## src/rtl/exec_unit_xy_if.sv

```systemverilog
// Microcommand/flag bus between the control automaton (master) and exec_unit_xy (slave).
// Carries t1..t9, the operand bus, the result register and the condition/status flags.
interface exec_unit_xy_if #(
  parameter int WIDTH = 8
);
  logic             t1, t2, t3, t4, t5, t6, t7, t8, t9;
  logic [WIDTH-1:0] din;
  logic [WIDTH-1:0] dout;
  logic             done;
  logic             x;
  logic             y;
  logic             err;
  logic             ovf;

  modport master (
    output t1, t2, t3, t4, t5, t6, t7, t8, t9, din,
    input  dout, done, x, y, err, ovf
  );

  modport slave (
    input  t1, t2, t3, t4, t5, t6, t7, t8, t9, din,
    output dout, done, x, y, err, ovf
  );
endinterface

```

## src/rtl/exec_unit_xy.sv

```systemverilog
// Execution unit driven by microcommands t1..t9: accumulator A, operand B, counter N, output DOUT.
// Optional sticky signed-overflow flag enabled by defining OVF_FLAG_EN (otherwise ovf is tied low).
module exec_unit_xy #(
  parameter int WIDTH = 8,
  parameter int CW    = 4
) (
  input logic           clk,
  input logic           res,
  exec_unit_xy_if.slave bus
);

  logic [WIDTH-1:0] a;
  logic [WIDTH-1:0] b;
  logic [CW-1:0]    n;
  logic [WIDTH-1:0] dout_q;
  logic             done_q;
  logic             err_q;
  logic [WIDTH-1:0] sum;
  logic [WIDTH-1:0] diff;

  assign sum  = a + b;
  assign diff = a - b;

  // A path: only the highest-priority command is applied (t1 > t3 > t4 > t7 > t8).
  always_ff @(posedge clk or posedge res) begin
    if (res) begin
      a <= '0;
    end else if (bus.t1) begin
      a <= bus.din;
    end else if (bus.t3) begin
      a <= sum;
    end else if (bus.t4) begin
      a <= diff;
    end else if (bus.t7) begin
      a <= {a[WIDTH-2:0], 1'b0};
    end else if (bus.t8) begin
      a <= {1'b0, a[WIDTH-1:1]};
    end
  end

  always_ff @(posedge clk or posedge res) begin
    if (res) begin
      b <= '0;
    end else if (bus.t2) begin
      b <= bus.din;
    end
  end

  // Decrementing an empty counter leaves it at zero and latches err until reset.
  always_ff @(posedge clk or posedge res) begin
    if (res) begin
      n     <= '0;
      err_q <= 1'b0;
    end else if (bus.t5) begin
      n <= bus.din[CW-1:0];
    end else if (bus.t6) begin
      if (n == '0) begin
        err_q <= 1'b1;
      end else begin
        n <= n - CW'(1);
      end
    end
  end

  always_ff @(posedge clk or posedge res) begin
    if (res) begin
      dout_q <= '0;
      done_q <= 1'b0;
    end else begin
      done_q <= bus.t9;
      if (bus.t9) begin
        dout_q <= a;
      end
    end
  end

  assign bus.dout = dout_q;
  assign bus.done = done_q;
  assign bus.err  = err_q;
  assign bus.x    = (n == '0);
  assign bus.y    = a[WIDTH-1];

`ifdef OVF_FLAG_EN
  logic ovf_q;
  logic add_ovf;
  logic sub_ovf;

  assign add_ovf = (a[WIDTH-1] == b[WIDTH-1]) && (sum[WIDTH-1]  != a[WIDTH-1]);
  assign sub_ovf = (a[WIDTH-1] != b[WIDTH-1]) && (diff[WIDTH-1] != a[WIDTH-1]);

  // Only counts when the add/sub actually wins the A-path arbitration.
  always_ff @(posedge clk or posedge res) begin
    if (res) begin
      ovf_q <= 1'b0;
    end else if (!bus.t1 && ((bus.t3 && add_ovf) || (!bus.t3 && bus.t4 && sub_ovf))) begin
      ovf_q <= 1'b1;
    end
  end

  assign bus.ovf = ovf_q;
`else
  assign bus.ovf = 1'b0;
`endif

endmodule

```

## src/flat_wrapper.sv

```systemverilog
// flat-port wrapper written by rule: the top's interface ports become plain ports
module exec_unit_xy_flat 
#(
  parameter int WIDTH = 8,
  parameter int CW    = 4
)
  (clk, res, bus_t1, bus_t2, bus_t3, bus_t4, bus_t5, bus_t6, bus_t7, bus_t8, bus_t9, bus_din, bus_dout, bus_done, bus_x, bus_y, bus_err, bus_ovf);
  exec_unit_xy_if #(.WIDTH(WIDTH)) bus_i ();
  input logic clk;
  input logic res;
  input wire logic [$bits(bus_i.t1)-1:0] bus_t1;
  input wire logic [$bits(bus_i.t2)-1:0] bus_t2;
  input wire logic [$bits(bus_i.t3)-1:0] bus_t3;
  input wire logic [$bits(bus_i.t4)-1:0] bus_t4;
  input wire logic [$bits(bus_i.t5)-1:0] bus_t5;
  input wire logic [$bits(bus_i.t6)-1:0] bus_t6;
  input wire logic [$bits(bus_i.t7)-1:0] bus_t7;
  input wire logic [$bits(bus_i.t8)-1:0] bus_t8;
  input wire logic [$bits(bus_i.t9)-1:0] bus_t9;
  input wire logic [$bits(bus_i.din)-1:0] bus_din;
  output wire logic [$bits(bus_i.dout)-1:0] bus_dout;
  output wire logic [$bits(bus_i.done)-1:0] bus_done;
  output wire logic [$bits(bus_i.x)-1:0] bus_x;
  output wire logic [$bits(bus_i.y)-1:0] bus_y;
  output wire logic [$bits(bus_i.err)-1:0] bus_err;
  output wire logic [$bits(bus_i.ovf)-1:0] bus_ovf;
  assign bus_i.t1 = bus_t1;
  assign bus_i.t2 = bus_t2;
  assign bus_i.t3 = bus_t3;
  assign bus_i.t4 = bus_t4;
  assign bus_i.t5 = bus_t5;
  assign bus_i.t6 = bus_t6;
  assign bus_i.t7 = bus_t7;
  assign bus_i.t8 = bus_t8;
  assign bus_i.t9 = bus_t9;
  assign bus_i.din = bus_din;
  assign bus_dout = bus_i.dout;
  assign bus_done = bus_i.done;
  assign bus_x = bus_i.x;
  assign bus_y = bus_i.y;
  assign bus_err = bus_i.err;
  assign bus_ovf = bus_i.ovf;
  exec_unit_xy #(.WIDTH(WIDTH), .CW(CW)) u_core (.clk(clk), .res(res), .bus(bus_i));
endmodule
```

## config.mk

```make
export PLATFORM = asap7
export DESIGN_NAME = exec_unit_xy_flat
export DESIGN_NICKNAME = d
export VERILOG_FILES = /design/src/rtl/exec_unit_xy_if.sv /design/src/rtl/exec_unit_xy.sv /design/src/flat_wrapper.sv
export SDC_FILE = /design/constraint.sdc
export NUM_CORES = 1
export LEC_CHECK = 0
export BUFFER_PORTS_ARGS = -buffer_cell BUFx4_ASAP7_75t_R
export CAP_MARGIN = 40
export CORE_MARGIN = 1
export CORE_UTILIZATION = 50
export CORNER = WC
export CTS_CLUSTER_SIZE = 12
export DETAILED_ROUTE_END_ITERATION = 10
export HOLD_SLACK_MARGIN = 12.0
export PLACE_DENSITY = 0.77
export SLEW_MARGIN = 20
export SYNTH_ARGS = -nofsm -noshare
export SYNTH_HDL_FRONTEND = slang
export SYNTH_SLANG_ARGS = --single-unit
```

## constraint.sdc

```tcl
# times in ps, capacitances in fF
create_clock -name clk -period 740 [get_ports clk]
set_clock_uncertainty 15 [all_clocks]
set_input_delay 0 -clock clk [delete_from_list [all_inputs] [get_ports clk]]
set_output_delay 0 -clock clk [all_outputs]
set_load 5 [all_outputs]
```

==> summary by stage, run 1 <==
STA
The highest clock rate is 1504 MHz. The setup TNS is 0 ps. The slew of the pin with the lowest slew margin is 200.9 ps. Setup repair after global routing left no endpoint under its margin.

Counting I/O delays and the setup requirement, the final critical path takes 664.7 ps. The max-slew violation count is 0. The number of hold-slack violations in the final timing report is 0. The headroom to the max-slew limit is 37.23%.

The worst path uses 89.82% of the clock period. Setup violations remaining at the end of the flow were counted as 0.

Yosys
The number of instances in the synthesized netlist is 240. The average cell area after synthesis is 0.1355 um^2. The mapped netlist covers 32.53 um^2. The number of warnings printed during yosys synthesis is 1. The post-synthesis sequential element count is 30. The count of distinct cell types in the synthesized netlist is 35. The share of the Yosys chip area taken by registers is 34.96%.

Worst setup path
STA classifies the critical path startpoint as a flip-flop. STA classifies the critical path endpoint as a flip-flop. The worst-case reg-to-reg path depth is 12.

The kind of critical path is flip-flop to flip-flop. The startpoint of the most critical register-to-register path is u_core.a[0]$_DFFE_PP0P_. The arrival time of data at the critical path endpoint is 727 ps. The register-to-register setup slack is 75 ps.

Data on the critical path is required at its endpoint by 802 ps. Of all nets on the critical path, the largest fanout is 7. The end of the worst register-to-register path is u_core.a[7]$_DFFE_PP0P_.

Global route
The busiest metal layer after global routing is M3. In the global route stage, M3 resource usage came out at 18.11%. Entering global routing, the biggest net connects 31 pins. The first-pass GRT wire length is 1.057 mm.

The number of global-route vias before repair came to 2,399. In the global route stage, M2 resource usage came out at 17.18%. The final global-route overflow total is 0. The M4 capacity usage during global routing is 2.636%. Global routing used 8.183% of the available tracks across all layers.

Routing
The routed wirelength normalized by instance count is 1.608 um. The pre-antenna-repair detailed-routing pass consisted of 4 iterations. After detailed routing, the number of remaining DRC violations is 0. Across all layers, the routed design uses 2,551 vias. The final antenna-violating net count is 0. In this run, the number of DRC markers left after iteration 0 of detailed routing was 77. After detailed routing, the total wire length is 648 um. In the routed layout, each cell is associated on average with a via count of 6.330.

Final layout
The post-route netlist has 49.86% of its cells at a drive strength greater than 1. The post-route cell area is 41.80 um^2. The area growth from synthesis to layout is 28.51%.

After the last flow step, the layout net total stands at 366. The number of filler instances in the final layout is 328. For this run, the number of standard cells in the final layout without fillers is 403. The number of antenna diodes in the final layout is 0.

The utilization of the core after routing is 66.80%.

Die
Once the floorplan was initialized, standard cells occupied 51.98% of the core. The number of rows in the core area is 29. During I/O placement, the number of pins put on the boundary was 32.

The floorplan core area is 62.58 um^2. The vertical die dimension is 10.07 um. The area enclosed by the die boundary is 101.3 um^2. The die is 10.07 um wide.

Place
The port buffer count is 30. The placed instances occupy a cell area of 37.03 um^2. The total placed cells including tap cells is 341. The global placement routability congestion is 0.5415. The wire-length estimate of the detail-placed layout is 469.5 um.

Worst hold path
The class of the tightest hold or removal check is input pin to async pin.

Clocking
The number of sinks handled by clock tree synthesis is 30. For the worst-skew pair, the clock arrives at the later sink with an insertion delay of 80 ps. The number of buffers created by CTS is 5. The clock-pin transition on the worst setup and hold timing paths is 53 ps. The H-tree was split into 2 levels. TritonCTS built the clock tree. The root buffer cell is BUFx2_ASAP7_75t_R.

The number of buffers between clock root and the deepest sink is 2. The quantity of gates resized following cts is 0.

Pwr
Across the VDD grid, the largest voltage drop is 892.1 uV. In this run the static leakage power is 0.3773 uW. Power spread over the standard cell area amounts to 3619 nW/um^2.

Job
The reported max-cap violation count is 0.

Status
The run finished with clean final reports.
per-stage QoR:
stage	setup slack, ps	total power, uW	hold WS, ps
after detailed placement	109.0	117.9	25.73
after global routing	54.06	156.2	14.52
final	75.31	151.3	11.97
after global placement	117.6	117.4	25.39
after CTS	75.31	151.1	12.41
after floorplan	112.3	108.4	-33.86
layout make-up:
class | count | area (um^2) | area share (%)
repair buffers | 85 | 7.071 | 16.92
tie cells | 31 | 1.356 | 3.244
multi-input cells | 155 | 17.86 | 42.73
flip-flops and latches | 30 | 11.37 | 27.21
clock buffers | 7 | 0.7436 | 1.779
clock inverters | 1 | 0.08748 | 0.2093
inverters | 36 | 1.618 | 3.872
well taps | 58 | 1.691 | 4.046
what timing repair did:
action	CTS	global route
hold endpoints to repair	60	0
setup buffers	0	0
hold buffers	54	0
registers in the layout, summed over array words and instances, names as in the netlist:
name	cells
u_core.n	4
u_core.b	8
u_core.a	8
u_core.bus.done	1
u_core.bus.dout	8
u_core.bus.err	1
critical path, cell delays in order (launching register included):
cell and delay [ps]:
DFFASRHQNx1_ASAP7_75t_R 136, NOR2x1_ASAP7_75t_R 44, FAx1_ASAP7_75t_R 51, INVx1_ASAP7_75t_R 33, FAx1_ASAP7_75t_R 52, MAJx2_ASAP7_75t_R 51, MAJx2_ASAP7_75t_R 40, MAJx2_ASAP7_75t_R 37
MAJx2_ASAP7_75t_R 35, XOR2x2_ASAP7_75t_R 40, OA21x2_ASAP7_75t_R 36, AO222x2_ASAP7_75t_R 61, BUFx2_ASAP7_75t_R 31
cell families after synthesis:
| family | synth area share (%) |
|---|---|
| and+or+nand+nor | 14.97 |
| buffers and inverters | 9.861 |
| DFF | 34.96 |
| AOI/OAI and AO/OA | 25.10 |
| xor gates and xnor gates | 8.920 |
| other | 0.2689 |
| adders and majority gates | 5.917 |
power by group:
part           internal [uW]  leakage, uW  switching, uW  total (uW)
Combinational           42.7        0.287           32.7        75.7
Sequential              39.7       0.0766           7.22        47.0
Clock                   13.9       0.0137           14.6        28.5
worst max path at each step:
| stage | endpoint | startpoint | depth (start not counted) | slack [ps] |
|---|---|---|---|---|
| 3_5_place_dp | u_core.a[7]$_DFFE_PP0P_ | u_core.a[0]$_DFFE_PP0P_ | 11 | 109 |
| 4_1_cts | u_core.a[7]$_DFFE_PP0P_ | u_core.a[0]$_DFFE_PP0P_ | 12 | 75 |
| 6_report | u_core.a[7]$_DFFE_PP0P_ | u_core.a[0]$_DFFE_PP0P_ | 12 | 75 |
| 5_1_grt | u_core.a[7]$_DFFE_PP0P_ | u_core.a[0]$_DFFE_PP0P_ | 12 | 54 |
| 3_3_place_gp | u_core.a[7]$_DFFE_PP0P_ | u_core.a[0]$_DFFE_PP0P_ | 11 | 118 |
| 2_1_floorplan | u_core.a[7]$_DFFE_PP0P_ | u_core.a[1]$_DFFE_PP0P_ | 11 | 112 |
layout by cell type (no fill, tap or decap), types with 8 or more instances in the layout:
cell                     netlist  routed
AND2x2_ASAP7_75t_R             8       8
AO21x1_ASAP7_75t_R            11      11
BUFx2_ASAP7_75t_R             10      60
BUFx4_ASAP7_75t_R              0      30
DFFASRHQNx1_ASAP7_75t_R       30      30
INVx1_ASAP7_75t_R             34      33
MAJx2_ASAP7_75t_R             10      10
NAND2x1_ASAP7_75t_R           33      33
OA211x2_ASAP7_75t_R           13      13
OA21x2_ASAP7_75t_R            22      22
TIEHIx1_ASAP7_75t_R            1      30
XNOR2x2_ASAP7_75t_R           15      15
synth_stat cells, drive strengths merged:
cell type  number  area [um^2]
AO21           11       0.9623
TIEHI           1      0.04374
OA221           1       0.2333
AOI21           4       0.4666
OAI21           3       0.3499
OR5             1       0.1166
INV            36        1.604
OR4             1       0.1021
BUF            17        1.604
AOI22           1       0.1458
OA211          13        1.516
MAJ            10        1.312
XOR2            2       0.3208
AOI211          2       0.3499
AO22            2       0.2624
XNOR2          16        2.581
AND3            4       0.3499
AND4            1       0.1021
AO222           1       0.1750
AND2            8       0.6998
NOR2            6       0.5249
OA222           2       0.3499
AO221           6       0.8748
NAND2          33        2.887
TIELO           1      0.04374
FA              3       0.6124
OR2             1      0.08748
AO211           1       0.2333
DFFASRHQN      30        11.37
OA21           22        2.245
layer usage:
metal,wire (um),vias to the layer above
M1,-,965
M2,224,1416
M3,350,151
M4,64,19
M5,10,0
M6,0,0
M7,0,-
No activity file was read; power rests on OpenSTA's default activity.
==> run 2, diff against run 1 <==
--- a/config.mk
+++ b/config.mk
@@ -7,13 +7,15 @@
 export LEC_CHECK = 0
 export BUFFER_PORTS_ARGS = -buffer_cell BUFx4_ASAP7_75t_R
 export CAP_MARGIN = 40
+export CELL_PAD_IN_SITES_DETAIL_PLACEMENT = 0
+export CELL_PAD_IN_SITES_GLOBAL_PLACEMENT = 2
 export CORE_MARGIN = 1
-export CORE_UTILIZATION = 50
+export CORE_UTILIZATION = 39
 export CORNER = WC
 export CTS_CLUSTER_SIZE = 12
 export DETAILED_ROUTE_END_ITERATION = 10
 export HOLD_SLACK_MARGIN = 12.0
-export PLACE_DENSITY = 0.77
+export PLACE_DENSITY = 0.87
 export SLEW_MARGIN = 20
 export SYNTH_ARGS = -nofsm -noshare
 export SYNTH_HDL_FRONTEND = slang
==> run 2 against run 1 <==
  * Setup slack worse by 5.4 ps
  * Total power down 3.0%
  * Cell count up 2.2%
  * Die area up 22%
  * Clock power down 16%
  * Critical path depth unchanged
  * Utilization down 15 points
  * Sequential cell count unchanged
  * Fmax down 0.80%
==> summary by stage, run 2 (same netlist as run 1, synthesis figures left out) <==
Pwr
The leakage power of the design is 0.3747 uW (-0.69%). The power density over the cells was 3496 nW/um^2 (-3.4%). The power consumption is 146.7 uW (-3.0%).

The maximum VDD drop is 875.5 uV (-1.9%).

Worst setup path
The most common cell type on the critical path is MAJx2_ASAP7_75t_R. The kind of cell with the highest combined delay along the critical path is adder cells. The maximum fanout count along the critical path came to 7 (unchanged).

STA classifies the critical path startpoint as a flip-flop. The start point of the critical path is u_core.a[0]$_DFFE_PP0P_. By startpoint and endpoint, the worst setup path is classified as flip-flop to flip-flop. On the critical path, the stage with the largest delay is an instance of DFFASRHQNx1_ASAP7_75t_R. The sum of buffers and inverters on the critical path was 2 (unchanged).

The critical path data required time is 799 ps (-3 ps). The register-to-register setup slack is 70 ps (-5 ps). The largest stage delay on the critical path came to 136 ps (about the same). The end of the worst register-to-register path is u_core.a[7]$_DFFE_PP0P_.

The worst-case reg-to-reg path depth came to 12 (unchanged). The kind of capture point of the worst setup path is a flip-flop. The startpoint of the most critical register-to-register path is u_core.a[0]$_DFFE_PP0P_.

The arrival time of data at the critical path endpoint is 729 ps (+2 ps). The critical path goes through NOR2x1, FAx1, INVx1, FAx1, MAJx2, MAJx2, MAJx2, MAJx2, XOR2x2, OA21x2, AO222x2, BUFx2.

Clocking
The total number of H-tree levels is 2 (unchanged). The quantity of gates resized following cts is 0 (unchanged). The CTS tree is built. The root buffer cell is BUFx2_ASAP7_75t_R. The cts-stage hold buffer count is 55 (+1.9%). The number of buffers created by CTS came to 5 (unchanged).

The number of sinks handled by clock tree synthesis came to 30 (unchanged). The count of buffers added by post-CTS timing repair for setup was 0 (unchanged). The clock-pin transition on the worst setup and hold timing paths came to 52 ps (-2 ps). The number of buffers between clock root and the deepest sink was 2 (unchanged).

The later-pin clock latency in the skew report is 78 ps (-2 ps).

Place
The port buffer count came to 30 (unchanged). The placed wire-length estimate after detailed placement is 497.8 um (+6.0%). The instance area after placement is 37.27 um^2 (+0.63%). The global placement routability congestion is 0.5704 (+5.3%).

Global route
The final global-route overflow total is 0 (unchanged). The number of global-route vias before repair was 2,389 (-0.42%). The first-pass GRT wire length is 1.153 mm (+9.1%). The maximum number of pins on one net before global-route repair is 31 (unchanged). The total track usage is 7.181% (-1.0 points).

STA
The post-route clock period utilization is 90.55% (+0.73 points). The highest clock rate is 1492 MHz (-0.80%). The headroom to the max-slew limit is 37.02% (-0.22 points). The max-slew violation count is 0 (unchanged).

The setup TNS is 0 ps (unchanged). The number of endpoints failing setup at the final stage is 0 (unchanged). Setup repair after global routing left no endpoint under its margin. The post-layout minimum cycle time is 670.1 ps (+5.391 ps). The slew of the pin with the lowest slew margin came to 201.6 ps (+0.6901 ps). The number of hold-slack violations in the final timing report is 0 (unchanged). The worst hold-check slack is 11.30 ps (-0.6665 ps).

Status
The run finished with clean final reports.

Die
The number of I/O pins is 32 (unchanged). The vertical die dimension is 11.13 um (+11%). The floorplan die width came to 11.13 um (+11%).

The area enclosed by the die boundary is 123.9 um^2 (+22%). The floorplan core area is 80.83 um^2 (+29%). The initial cell density of the core was 40.24% (-12 points). The number of rows in the core area is 33 (+14%).

Routing
The routed wirelength normalized by instance count was 1.665 um (+3.6%). The ratio of routed vias to standard cells is 6.083 (-3.9%). The detailed-routing wirelength on M2 is 274 um (+22%). The total vias in the final route came to 2,506 (-1.8%). The starting DRC count in detailed routing was 79 (+2.6%).

The residual DRC count is 0 (unchanged). The wire length on M4 is 40 um (-38%). The total M3 wirelength after detailed routing is 352 um (+0.57%). The final antenna-violating net count was 0 (unchanged).

The number of optimization iterations in the first detailed-route pass is 2 (-2). The overall routed net length is 686 um (+5.9%).

Final layout
The total area of sequential cells was 11.37 um^2 (unchanged). The number of antenna cells inserted is 0 (unchanged). The final layout net count was 367 (+0.27%). The fraction of layout cells with a size suffix above 1 is 50.00% (+0.14 points). The relative area change from synthesis to final layout is 29.00%. The combined area of the multi-input logic cells was 17.86 um^2 (unchanged).

The post-route cell area is 41.96 um^2 (+0.38%). The most common cell after layout, fill and taps aside is BUFx2_ASAP7_75t_R. In the layout the commonest cells are 61 x BUFx2_ASAP7_75t_R, 33 x INVx1_ASAP7_75t_R, 33 x NAND2x1_ASAP7_75t_R.

The number of filler instances in the final layout came to 467 (+42%).

Worst hold path
In this run the worst hold path is classified as input pin to async pin.

Job
The reported max-cap violation count is 0 (unchanged).
==> run 2: worst reg2reg max path, stage delays in order, from the launching register on <==
cell                     delay, ps
DFFASRHQNx1_ASAP7_75t_R        136
NOR2x1_ASAP7_75t_R              45
FAx1_ASAP7_75t_R                52
INVx1_ASAP7_75t_R               33
FAx1_ASAP7_75t_R                54
MAJx2_ASAP7_75t_R               51
MAJx2_ASAP7_75t_R               40
MAJx2_ASAP7_75t_R               38
MAJx2_ASAP7_75t_R               35
XOR2x2_ASAP7_75t_R              40
OA21x2_ASAP7_75t_R              36
AO222x2_ASAP7_75t_R             61
BUFx2_ASAP7_75t_R               30
==> run 2: layout make-up <==
class / count / share of cell area (%)
Multi-Input combinational cell: 155 / 42.56
Sequential cell: 30 / 27.10
Timing Repair Buffer: 86 / 17.03
Tap cell: 66 / 4.587
Inverter: 36 / 3.857
Tie cell: 31 / 3.231
Clock buffer: 6 / 1.286
Clock inverter: 2 / 0.3475
==> run 2: metrics by stage <==
step / util, % / std cells / worst slack, ps
after detailed placement: 46.10 / 349 / 106.4
after CTS: 51.91 / 412 / 68.69
final: 51.91 / 412 / 69.92
after floorplan: - / 269 / 112.3
after global routing: 51.91 / 412 / 45.95
after global placement: 46.10 / 349 / 114.8
==> run 2: worst max-delay path by stage <==
stage                     depth (start not counted)  slack [ps]                       to
after detailed placement                         11         106  u_core.a[7]$_DFFE_PP0P_
after CTS                                        12          69  u_core.a[7]$_DFFE_PP0P_
after floorplan                                  11         112  u_core.a[7]$_DFFE_PP0P_
after global placement                           11         115  u_core.a[7]$_DFFE_PP0P_
final                                            12          70  u_core.a[7]$_DFFE_PP0P_
after global routing                             12          46  u_core.a[7]$_DFFE_PP0P_
==> run 2: routing by layer <==
metal  GRT usage [%]  share of wire [%]  vias to the layer above
M7                 0                  0                        -
M6                 0                  0                        0
M5             1.696                2.6                        0
M4             2.025                5.8                       20
M3             15.26                 51                       92
M2             15.73                 40                     1425
M1                 -                  -                      969
==> run 2: power breakdown <==
part | switching (uW) | internal, uW | leakage [uW]
clock network | 14.2 | 9.86 | 0.0101
logic | 32.3 | 42.8 | 0.288
registers | 7.46 | 39.7 | 0.0766
==> run 3, diff against run 2 <==
--- a/config.mk
+++ b/config.mk
@@ -9,6 +9,7 @@
 export CAP_MARGIN = 40
 export CELL_PAD_IN_SITES_DETAIL_PLACEMENT = 0
 export CELL_PAD_IN_SITES_GLOBAL_PLACEMENT = 2
+export CORE_ASPECT_RATIO = 1.2
 export CORE_MARGIN = 1
 export CORE_UTILIZATION = 39
 export CORNER = WC
==> run 3 against run 2 <==
  * First-iteration DRC count down 27%
  * Fmax is 0.87% higher
  * Sequential power is essentially flat
  * Die area rose by 0.11%
  * Combinational power hardly changed
  * Cell area hardly changed
  * Clock power decreased by 3%
  * Critical path depth unchanged
  * Critical path type unchanged
==> summary by stage, run 3 (same netlist as run 1, synthesis figures left out) <==
Status
The flow ran to the end, and the final reports show no timing, DRC or antenna violations.

Routing
The number of optimization iterations in the first detailed-route pass is 4 (+2). The overall routed net length is 683 um (-0.44%). The ratio of routed vias to standard cells is 5.904 (-2.9%). The final antenna-violating net count is 0 (unchanged). The residual DRC count is 0 (unchanged). The routed wirelength normalized by instance count came to 1.642 um (-1.4%). The total vias in the final route came to 2,456 (-2.0%). The starting DRC count in detailed routing is 58 (-27%).

Final layout
The utilization of the core after routing is 52.29% (+0.38 points). The final layout net count is 365 (-0.54%). The most common cell after layout, fill and taps aside is BUFx2_ASAP7_75t_R. The fraction of layout cells with a size suffix above 1 is 49.71% (-0.29 points). The post-route cell area is 41.99 um^2 (about the same). The relative area change from synthesis to final layout is 29.09% (about the same).

The number of antenna cells inserted is 0 (unchanged). Leaving out fill and tap cells, the most frequent cells in the layout are 59 x BUFx2_ASAP7_75t_R, 33 x INVx1_ASAP7_75t_R, 33 x NAND2x1_ASAP7_75t_R.

STA
The highest clock rate is 1505 MHz (+0.87%). The worst hold-check slack is 14.39 ps (+3.088 ps). The slew of the pin with the lowest slew margin is 205.0 ps (+3.449 ps). The number of endpoints failing setup at the final stage is 0 (unchanged). The headroom to the max-slew limit is 35.94% (-1.1 points). Setup repair after global routing left no endpoint under its margin. The setup TNS was 0 ps (unchanged). The post-route clock period utilization is 89.77% (-0.78 points). The post-layout minimum cycle time is 664.3 ps (-5.764 ps).

The number of hold-slack violations in the final timing report is 0 (unchanged). The max-slew violation count is 0 (unchanged).

Global route
The number of global-route vias before repair is 2,403 (+0.59%). The first-pass GRT wire length is 1.143 mm (-0.87%). The total track usage is 7.069% (-0.11 points). The final global-route overflow total came to 0 (unchanged). The maximum number of pins on one net before global-route repair is 31 (unchanged).

Place
The port buffer count is 30 (unchanged). The global placement routability congestion is 0.5457 (-4.3%). The instance area after placement is 37.44 um^2 (+0.47%). The placed wire-length estimate after detailed placement is 497.8 um (unchanged).

Worst setup path
The setup path with the least slack is of type flip-flop to flip-flop. The signal on the critical path passes through NOR2x1, FAx1, INVx1, FAx1, MAJx2, MAJx2, MAJx2, MAJx2, XOR2x2, OA21x2, AO222x2, BUFx2. The most common cell type on the critical path is MAJx2_ASAP7_75t_R. STA classifies the critical path endpoint as a flip-flop. The maximum fanout count along the critical path came to 7 (unchanged). The endpoint identified for the worst register-to-register timing path is u_core.a[7]$_DFFE_PP0P_. The critical path data required time is 796 ps (-2 ps). The slowest stage of the critical path belongs to the cell DFFASRHQNx1_ASAP7_75t_R. STA classifies the critical path startpoint as a flip-flop. The register-to-register setup slack is 76 ps (+6 ps). The arrival time of data at the critical path endpoint came to 721 ps (-8 ps). The worst register-to-register path begins at u_core.a[0]$_DFFE_PP0P_. The worst-case reg-to-reg path depth is 12 (unchanged). The largest stage delay on the critical path is 135 ps (-2 ps).

Clocking
The clock-pin transition on the worst setup and hold timing paths came to 49 ps (-2 ps). The total number of H-tree levels is 2 (unchanged). The number of buffers between clock root and the deepest sink is 2 (unchanged). The number of buffers created by CTS is 5 (unchanged). The number of sinks handled by clock tree synthesis was 30 (unchanged). In this run the clock root is driven by a BUFx2_ASAP7_75t_R. The quantity of gates resized following cts is 0 (unchanged). The later-pin clock latency in the skew report was 76 ps (about the same). The count of buffers added by post-CTS timing repair for setup came to 0 (unchanged).

The CTS tree is built.

Pwr
The power density over the cells is 3470 nW/um^2 (-0.76%). The power consumption is 145.7 uW (-0.69%). The maximum VDD drop is 876.3 uV (about the same). The leakage power of the design came to 0.3729 uW (-0.50%).

Die
The area enclosed by the die boundary is 124.1 um^2 (+0.11%). The floorplan core area is 80.31 um^2 (-0.65%). The vertical die dimension is 12.00 um (+7.8%). The floorplan die width came to 10.34 um (-7.2%).

The number of I/O pins is 32 (unchanged). The number of rows in the core area is 36 (+9.1%). The initial cell density of the core was 40.50% (+0.26 points).

Worst hold path
The path class of the tightest hold or removal check is input pin to async pin.

Job
The reported max-cap violation count was 0 (unchanged).
[run 3: changes by cell type in the layout (fill, tap and decap cells not counted)]
cell,before,now
BUFx2_ASAP7_75t_R,61,59
[run 3: area by class of cell]
| type | count | area, um^2 |
|---|---|---|
| Fill cell | 458 | 38.32 |
| Clock buffer | 6 | 0.5395 |
| Tap cell | 72 | 2.100 |
| Tie cell | 31 | 1.356 |
| Timing Repair Buffer | 84 | 6.998 |
| Multi-Input combinational cell | 155 | 17.86 |
| Clock inverter | 2 | 0.1458 |
| Sequential cell | 30 | 11.37 |
| Inverter | 36 | 1.618 |
[run 3: worst max path at each step]
stage / startpoint / end / slack (ps)
final: u_core.a[0]$_DFFE_PP0P_ / u_core.a[7]$_DFFE_PP0P_ / 76
after global routing: u_core.a[0]$_DFFE_PP0P_ / u_core.a[7]$_DFFE_PP0P_ / 57
after CTS: u_core.a[0]$_DFFE_PP0P_ / u_core.a[7]$_DFFE_PP0P_ / 74
after detailed placement: u_core.a[0]$_DFFE_PP0P_ / u_core.a[7]$_DFFE_PP0P_ / 109
after global placement: u_core.a[0]$_DFFE_PP0P_ / u_core.a[7]$_DFFE_PP0P_ / 115
after floorplan: u_core.a[1]$_DFFE_PP0P_ / u_core.a[7]$_DFFE_PP0P_ / 112
[run 3: what timing repair did]
item,CTS,global route
hold buffers,53,0
endpoints found under the hold margin,60,0
setup endpoints to repair,0,0
[run 3: critical path, delay by kind of cell, from the launching register on]
family	cells	cell delay, ps
simple gates	1	45
fa+ha+maj	6	267
xor+xnor	1	40
buf+inv	2	62
compound gates	2	96
flops	1	135
[run 3: through the flow]
stage               instances  setup slack [ps]
global route              416             56.55
detailed placement        355             108.8
CTS                       416             73.56
finish                    416             75.69
floorplan                 269             112.3
global placement          355             115.2
[run 3: power by group]
| group | total [uW] | switching (uW) | internal [uW] |
|---|---|---|---|
| Clock | 23.2 | 13.4 | 9.83 |
| Combinational | 75.2 | 32.3 | 42.7 |
| Sequential | 47.3 | 7.46 | 39.8 |
[run 3: metal layers]
metal	global-route usage [%]	wire, um
M7	0	0
M6	0	0
M5	1.455	14
M4	2.146	45
M3	15.67	367
M2	14.85	257
